File: src/rtl/sha256_msg_schedule.sv
// SHA-256 message-schedule stage.
// Takes one 512-bit block and streams W0..W(ROUNDS-1) on a valid/ready port.
// Optional feature macro: MSG_SCHED_ABORT_EN adds an `abort` input that
// drops an in-flight block back to IDLE.
//
// Handshake: a transfer happens on a rising edge where valid && ready are
// both high. A producer holds valid and its payload stable until that edge.
// A consumer may change ready freely. Neither valid nor ready depends
// combinationally on the other side of the same port.
`timescale 1ns/1ps

module sha256_msg_schedule #(
    parameter int ROUNDS = 64
) (
    input  logic         clk,
    input  logic         rst,
    input  logic         in_valid,
    output logic         in_ready,
    input  logic [511:0] in_block,
    output logic         w_valid,
    input  logic         w_ready,
    output logic [31:0]  w_word,
    output logic [5:0]   w_index,
    output logic         w_last
`ifdef MSG_SCHED_ABORT_EN
    ,
    input  logic         abort
`endif
);

    localparam logic       ST_IDLE  = 1'b0;
    localparam logic       ST_RUN   = 1'b1;
    localparam logic [5:0] LAST_IDX = 6'(ROUNDS - 1);

    logic        state_q, state_d;
    logic [5:0]  idx_q, idx_d;
    logic [31:0] win_q [16];
    logic [31:0] win_d [16];
    logic [31:0] w_new;
    logic        abort_req;

    function automatic logic [31:0] rotr(input logic [31:0] x, input int n);
        return (x >> n) | (x << (32 - n));
    endfunction

    function automatic logic [31:0] sig0(input logic [31:0] x);
        return rotr(x, 7) ^ rotr(x, 18) ^ (x >> 3);
    endfunction

    function automatic logic [31:0] sig1(input logic [31:0] x);
        return rotr(x, 17) ^ rotr(x, 19) ^ (x >> 10);
    endfunction

`ifdef MSG_SCHED_ABORT_EN
    assign abort_req = abort;
`else
    assign abort_req = 1'b0;
`endif

    // Outputs come from registered state only; no input-to-output path.
    always_comb begin
        in_ready = (state_q == ST_IDLE);
        w_valid  = (state_q == ST_RUN);
        w_word   = win_q[0];
        w_index  = idx_q;
        w_last   = (state_q == ST_RUN) && (idx_q == LAST_IDX);
    end

    // Next state: load in IDLE, shift window and append recurrence word in RUN.
    always_comb begin
        state_d = state_q;
        idx_d   = idx_q;
        win_d   = win_q;
        // W(t+16) = s1(W(t+14)) + W(t+9) + s0(W(t+1)) + W(t), window base at t.
        w_new   = sig1(win_q[14]) + win_q[9] + sig0(win_q[1]) + win_q[0];
        case (state_q)
            ST_IDLE: begin
                if (in_valid) begin
                    for (int i = 0; i < 16; i++) begin
                        win_d[i] = in_block[511 - 32 * i -: 32];
                    end
                    idx_d   = 6'd0;
                    state_d = ST_RUN;
                end
            end
            default: begin
                // Abort wins over a same-edge word accept.
                if (abort_req) begin
                    state_d = ST_IDLE;
                end else if (w_ready) begin
                    if (idx_q == LAST_IDX) begin
                        state_d = ST_IDLE;
                    end else begin
                        for (int i = 0; i < 15; i++) begin
                            win_d[i] = win_q[i + 1];
                        end
                        win_d[15] = w_new;
                        idx_d     = idx_q + 6'd1;
                    end
                end
            end
        endcase
    end

    // State, index and window registers with asynchronous reset.
    always_ff @(posedge clk or posedge rst) begin
        if (rst) begin
            state_q <= ST_IDLE;
            idx_q   <= 6'd0;
            for (int i = 0; i < 16; i++) begin
                win_q[i] <= 32'd0;
            end
        end else begin
            state_q <= state_d;
            idx_q   <= idx_d;
            for (int i = 0; i < 16; i++) begin
                win_q[i] <= win_d[i];
            end
        end
    end

endmodule

File: config.mk
export PLATFORM = ihp-sg13g2
export DESIGN_NAME = sha256_msg_schedule
export DESIGN_NICKNAME = d
export VERILOG_FILES = /design/src/rtl/sha256_msg_schedule.sv
export SDC_FILE = /design/constraint.sdc
export NUM_CORES = 2
export LEC_CHECK = 0
export BUFFER_PORTS_ARGS = -buffer_cell sg13g2_buf_4
export CORE_ASPECT_RATIO = 0.5
export CORE_MARGIN = 24
export CORE_UTILIZATION = 60
export DETAILED_ROUTE_END_ITERATION = 12
export GPL_TIMING_DRIVEN = 0
export PLACE_DENSITY_LB_ADDON = 0.08
export SYNTH_ARGS = -nofsm -noshare
export SYNTH_HDL_FRONTEND = slang
export SYNTH_SLANG_ARGS = --single-unit
File: constraint.sdc
create_clock -name clk -period 24.8 [get_ports clk]
set_input_delay 2.48 -clock clk [delete_from_list [all_inputs] [get_ports clk]]
set_output_delay 2.48 -clock clk [all_outputs]
set_load 0.01 [all_outputs]
==> out/results.ini <==
[synthesis]
yosys.area_share.simple = 0.197
synth-xor-area-share = 0.0764
yosys_warnings = 1
synthesis.area_um2 = 54900
avgSynthCellArea_um2 = 14.6
synth-compound-area-share = 0.202
synthCells = 3756
synth_nets = 4272
ys_seq_elements = 519
muxShareOfSynthArea = 0.00397
synthDistinctLibCells = 35
synth_comb_area_leader = compound AO/OA/AOI/OAI gates
yosysSeqAreaShare = 0.463

[sta]
setup_violations = 0
clock.fmax_mhz = 213
whs_ns = 0.279
drv_fanout = 1
fin_crit_ns = 4.69
skew_ns = 0.0176
fin_setup_tns_ns = 0
worst_pin_slew_ns = 0.408
setup_slack_ns = 20.11
relSlewSlack = 0.837
period_share = 0.189
hold_viol = 0
slew_viol_final = 0
rsz0062_at_grt = no

[worst_setup_path]
critPathRequiredTime_ns = 22.32
rr_worst_depth = 19
cp.arrival_ns = 2.21
regToRegSetupSlack_ns = 21.54
cp_common_cell = buf_1
crit_slowest_cell = buf_1
crit_type = reg -> out
cp_max_fo = 8
reg2reg_to = win_q[31]$_DFFE_PP0P_
crit_start = w_valid$_DFF_PP0_
max_stage_delay_ns = 0.31
r2r-start = win_q[63]$_DFFE_PP0P_
crit_path_cell_trace = buf_1 -> inv_1 -> buf_1 -> buf_1 -> buf_1 -> buf_1 -> buf_1 -> buf_1 -> buf_4
cp-endpoint = in_ready
worstSetupEndpointType = output pin
cp-start-kind = register

[pwr]
p_per_area_nw_per_um2 = 61.2
p_sw_frac = 0.345
intPower_w = 0.00279
p_clk_frac = 0.199
ir_drop_mv = 3.68
p_sw_w = 0.00147
p_leak_nw = 1780
combPwrFrac = 0.437
p_seq_frac = 0.364

[global_route]
grt_overflow_total = 0
track_usage = 0.177
grt_max_degree = 17
grt_pass1_vias = 30179
antenna_found_initial = 0
grt_pass1_wl_um = 248000

[floorplan]
core_area_um2 = 88900
die_w_um = 476
fp-row-count = 55
start_util = 0.617
fp.dieArea_um2 = 125000
well_tap_count = 0
io_pins = 557
die_h_um = 262

[finish]
n_fill_cell = 3655
area_delta_synth_final_pct = 26.9
drive_gt1_frac = 0.146
layout.nets = 5227
antenna_cells = 0

[status]
failed_checks = max-fanout violations
status = finished, violations left

[cts]
clkLatencyLatePin_ns = 0.34
cts_sinks = 519
postCtsSetupRepairBufs = 0
clockBufferDepth = 3
cts_resized = 0
ctsHoldBuffers = 0
cts_root_buffer = buf_16
clk_pin_slew_ns = 0.03
h-tree-depth = 4
cts_tree = built
numCtsBuffers = 82

[hold_path]
hp-class = reg -> reg

[detailed_routing]
wl_metal3_um = 80400
antenna_left = 0
drt_pass1_iterations = 5
routedWlPerCell_um = 37.4
routed_wl_um = 177000
dr_wl_metal4_um = 12800
vias = 31212
drc = 0
wl_metal2_um = 82100
drt_iter0_markers = 2771
vias_per_cell = 6.61

[placed_design]
dp_hpwl_um = 146000
place_ws_ns = 19.97
gp_congestion = 0.573
numPortBuffers = 556

[job]
cap_violations = 0

metal layers:
| layer | part of all wire | track usage | vias up |
|---|---|---|---|
| Metal3 | 0.45 | 0.291 | 1726 |
| Metal5 | 0.0080 | 0.00381 | - |
| Metal1 | - | - | 14770 |
| Metal4 | 0.073 | 0.00993 | 64 |
| Metal2 | 0.46 | 0.416 | 14652 |
worst max-delay path, delay by kind of cell (launching register included):
kind     cells  cell delay, ns
buf+inv      9            1.69
flops        1            0.18
registers in the layout, indices dropped and copies added (netlist names):
register / count
win_q: 480
w_index: 6
w_valid: 1
w_word: 32
cells in the final DEF (no fill, tap or decap), drive strengths merged:
master and count:
and4 1, mux2 12, or4 1, a221oi 18
nand4 7, nor2b 14, nand3b 3, inv 29
nor3 14, a21oi 559, o21ai 569, nand2b 17
a21o 29, dfrbpq 519, and3 8, or2 23
or3 3, buf 1361, nand3 18, xor2 52
and2 503, nand2 578, a22oi 20, nor4 5
xnor2 237, nor2 125
cell families after synthesis:
logic type / after synthesis
flip-flops: 519
multiplexers: 12
AND/OR/NAND/NOR: 1320
AO/OA/AOI/OAI: 1195
buffers and inverters: 421
XOR/XNOR: 289
cell type report:
| type | instances | area, um2 | share of cell area |
|---|---|---|---|
| clock buffers | 97 | 4400 | 0.0632 |
| clock inverters | 1 | 5.44 | 0.0000781 |
| repair buffers | 871 | 10400 | 0.149 |
| flip-flops and latches | 519 | 25400 | 0.365 |
| inverters | 28 | 152 | 0.00219 |
| plain buffers | 393 | 3020 | 0.0433 |
| multi-input cells | 2816 | 26300 | 0.378 |
power groups by stage:
stage	Combinational [W]	Sequential (W)	Clock [W]
floorplan	0.00131	0.00156	0
global placement	0.00170	0.00160	0
finish	0.00186	0.00155	0.000849
detailed placement	0.00178	0.00155	0
CTS	0.00180	0.00155	0.000840
global route	0.00200	0.00156	0.000872
metrics by stage:
stage | power [W] | util | cells | instance area, um2
CTS | 0.00419 | 0.783 | 4725 | 69700
finish | 0.00426 | 0.783 | 4725 | 69700
global route | 0.00444 | 0.783 | 4725 | 69700
detailed placement | 0.00333 | 0.734 | 4627 | 65300
global placement | 0.00330 | 0.708 | 4312 | 63000
floorplan | 0.00287 | - | 3756 | 54900
synth_stat cells:
cell type / instances / share of area
nand2_1: 578 / 0.076
o21ai_1: 569 / 0.094
a21oi_1: 558 / 0.092
dfrbpq_1: 519 / 0.46
and2_1: 503 / 0.083
buf_1: 361 / 0.048
xnor2_1: 237 / 0.063
nor2_1: 124 / 0.016
xor2_1: 52 / 0.014
a21o_1: 28 / 0.0065
inv_1: 28 / 0.0028
or2_1: 23 / 0.0038
buf_2: 22 / 0.0036
a22oi_1: 20 / 0.0040
a221oi_1: 18 / 0.0048
nand3_1: 18 / 0.0030
nand2b_1: 17 / 0.0028
nor2b_1: 14 / 0.0023
nor3_1: 13 / 0.0021
mux2_1: 12 / 0.0040
and3_1: 7 / 0.0016
nand4_1: 7 / 0.0014
buf_8: 6 / 0.0026
buf_4: 4 / 0.0011
nor4_1: 4 / 0.00079
nand3b_1: 3 / 0.00069
or3_1: 3 / 0.00069
a21o_2: 1 / 0.00026
a21oi_2: 1 / 0.00026
and3_2: 1 / 0.00023
and4_1: 1 / 0.00026
nor2_2: 1 / 0.00020
nor3_2: 1 / 0.00030
nor4_2: 1 / 0.00040
or4_1: 1 / 0.00026
how the worst min path moves through the flow:
stage	slack, ns	depth (start not counted)	startpoint	to
6_report	0.28	2	win_q[267]$_DFFE_PP0P_	win_q[267]$_DFFE_PP0P_
5_1_grt	0.29	2	win_q[438]$_DFFE_PP0P_	win_q[438]$_DFFE_PP0P_
4_1_cts	0.28	2	win_q[348]$_DFFE_PP0P_	win_q[348]$_DFFE_PP0P_
3_5_place_dp	0.27	2	win_q[237]$_DFFE_PP0P_	win_q[237]$_DFFE_PP0P_
3_3_place_gp	0.27	2	win_q[283]$_DFFE_PP0P_	win_q[283]$_DFFE_PP0P_
2_1_floorplan	0.26	2	win_q[105]$_DFFE_PP0P_	win_q[105]$_DFFE_PP0P_
No activity file was read; power rests on OpenSTA's default activity.
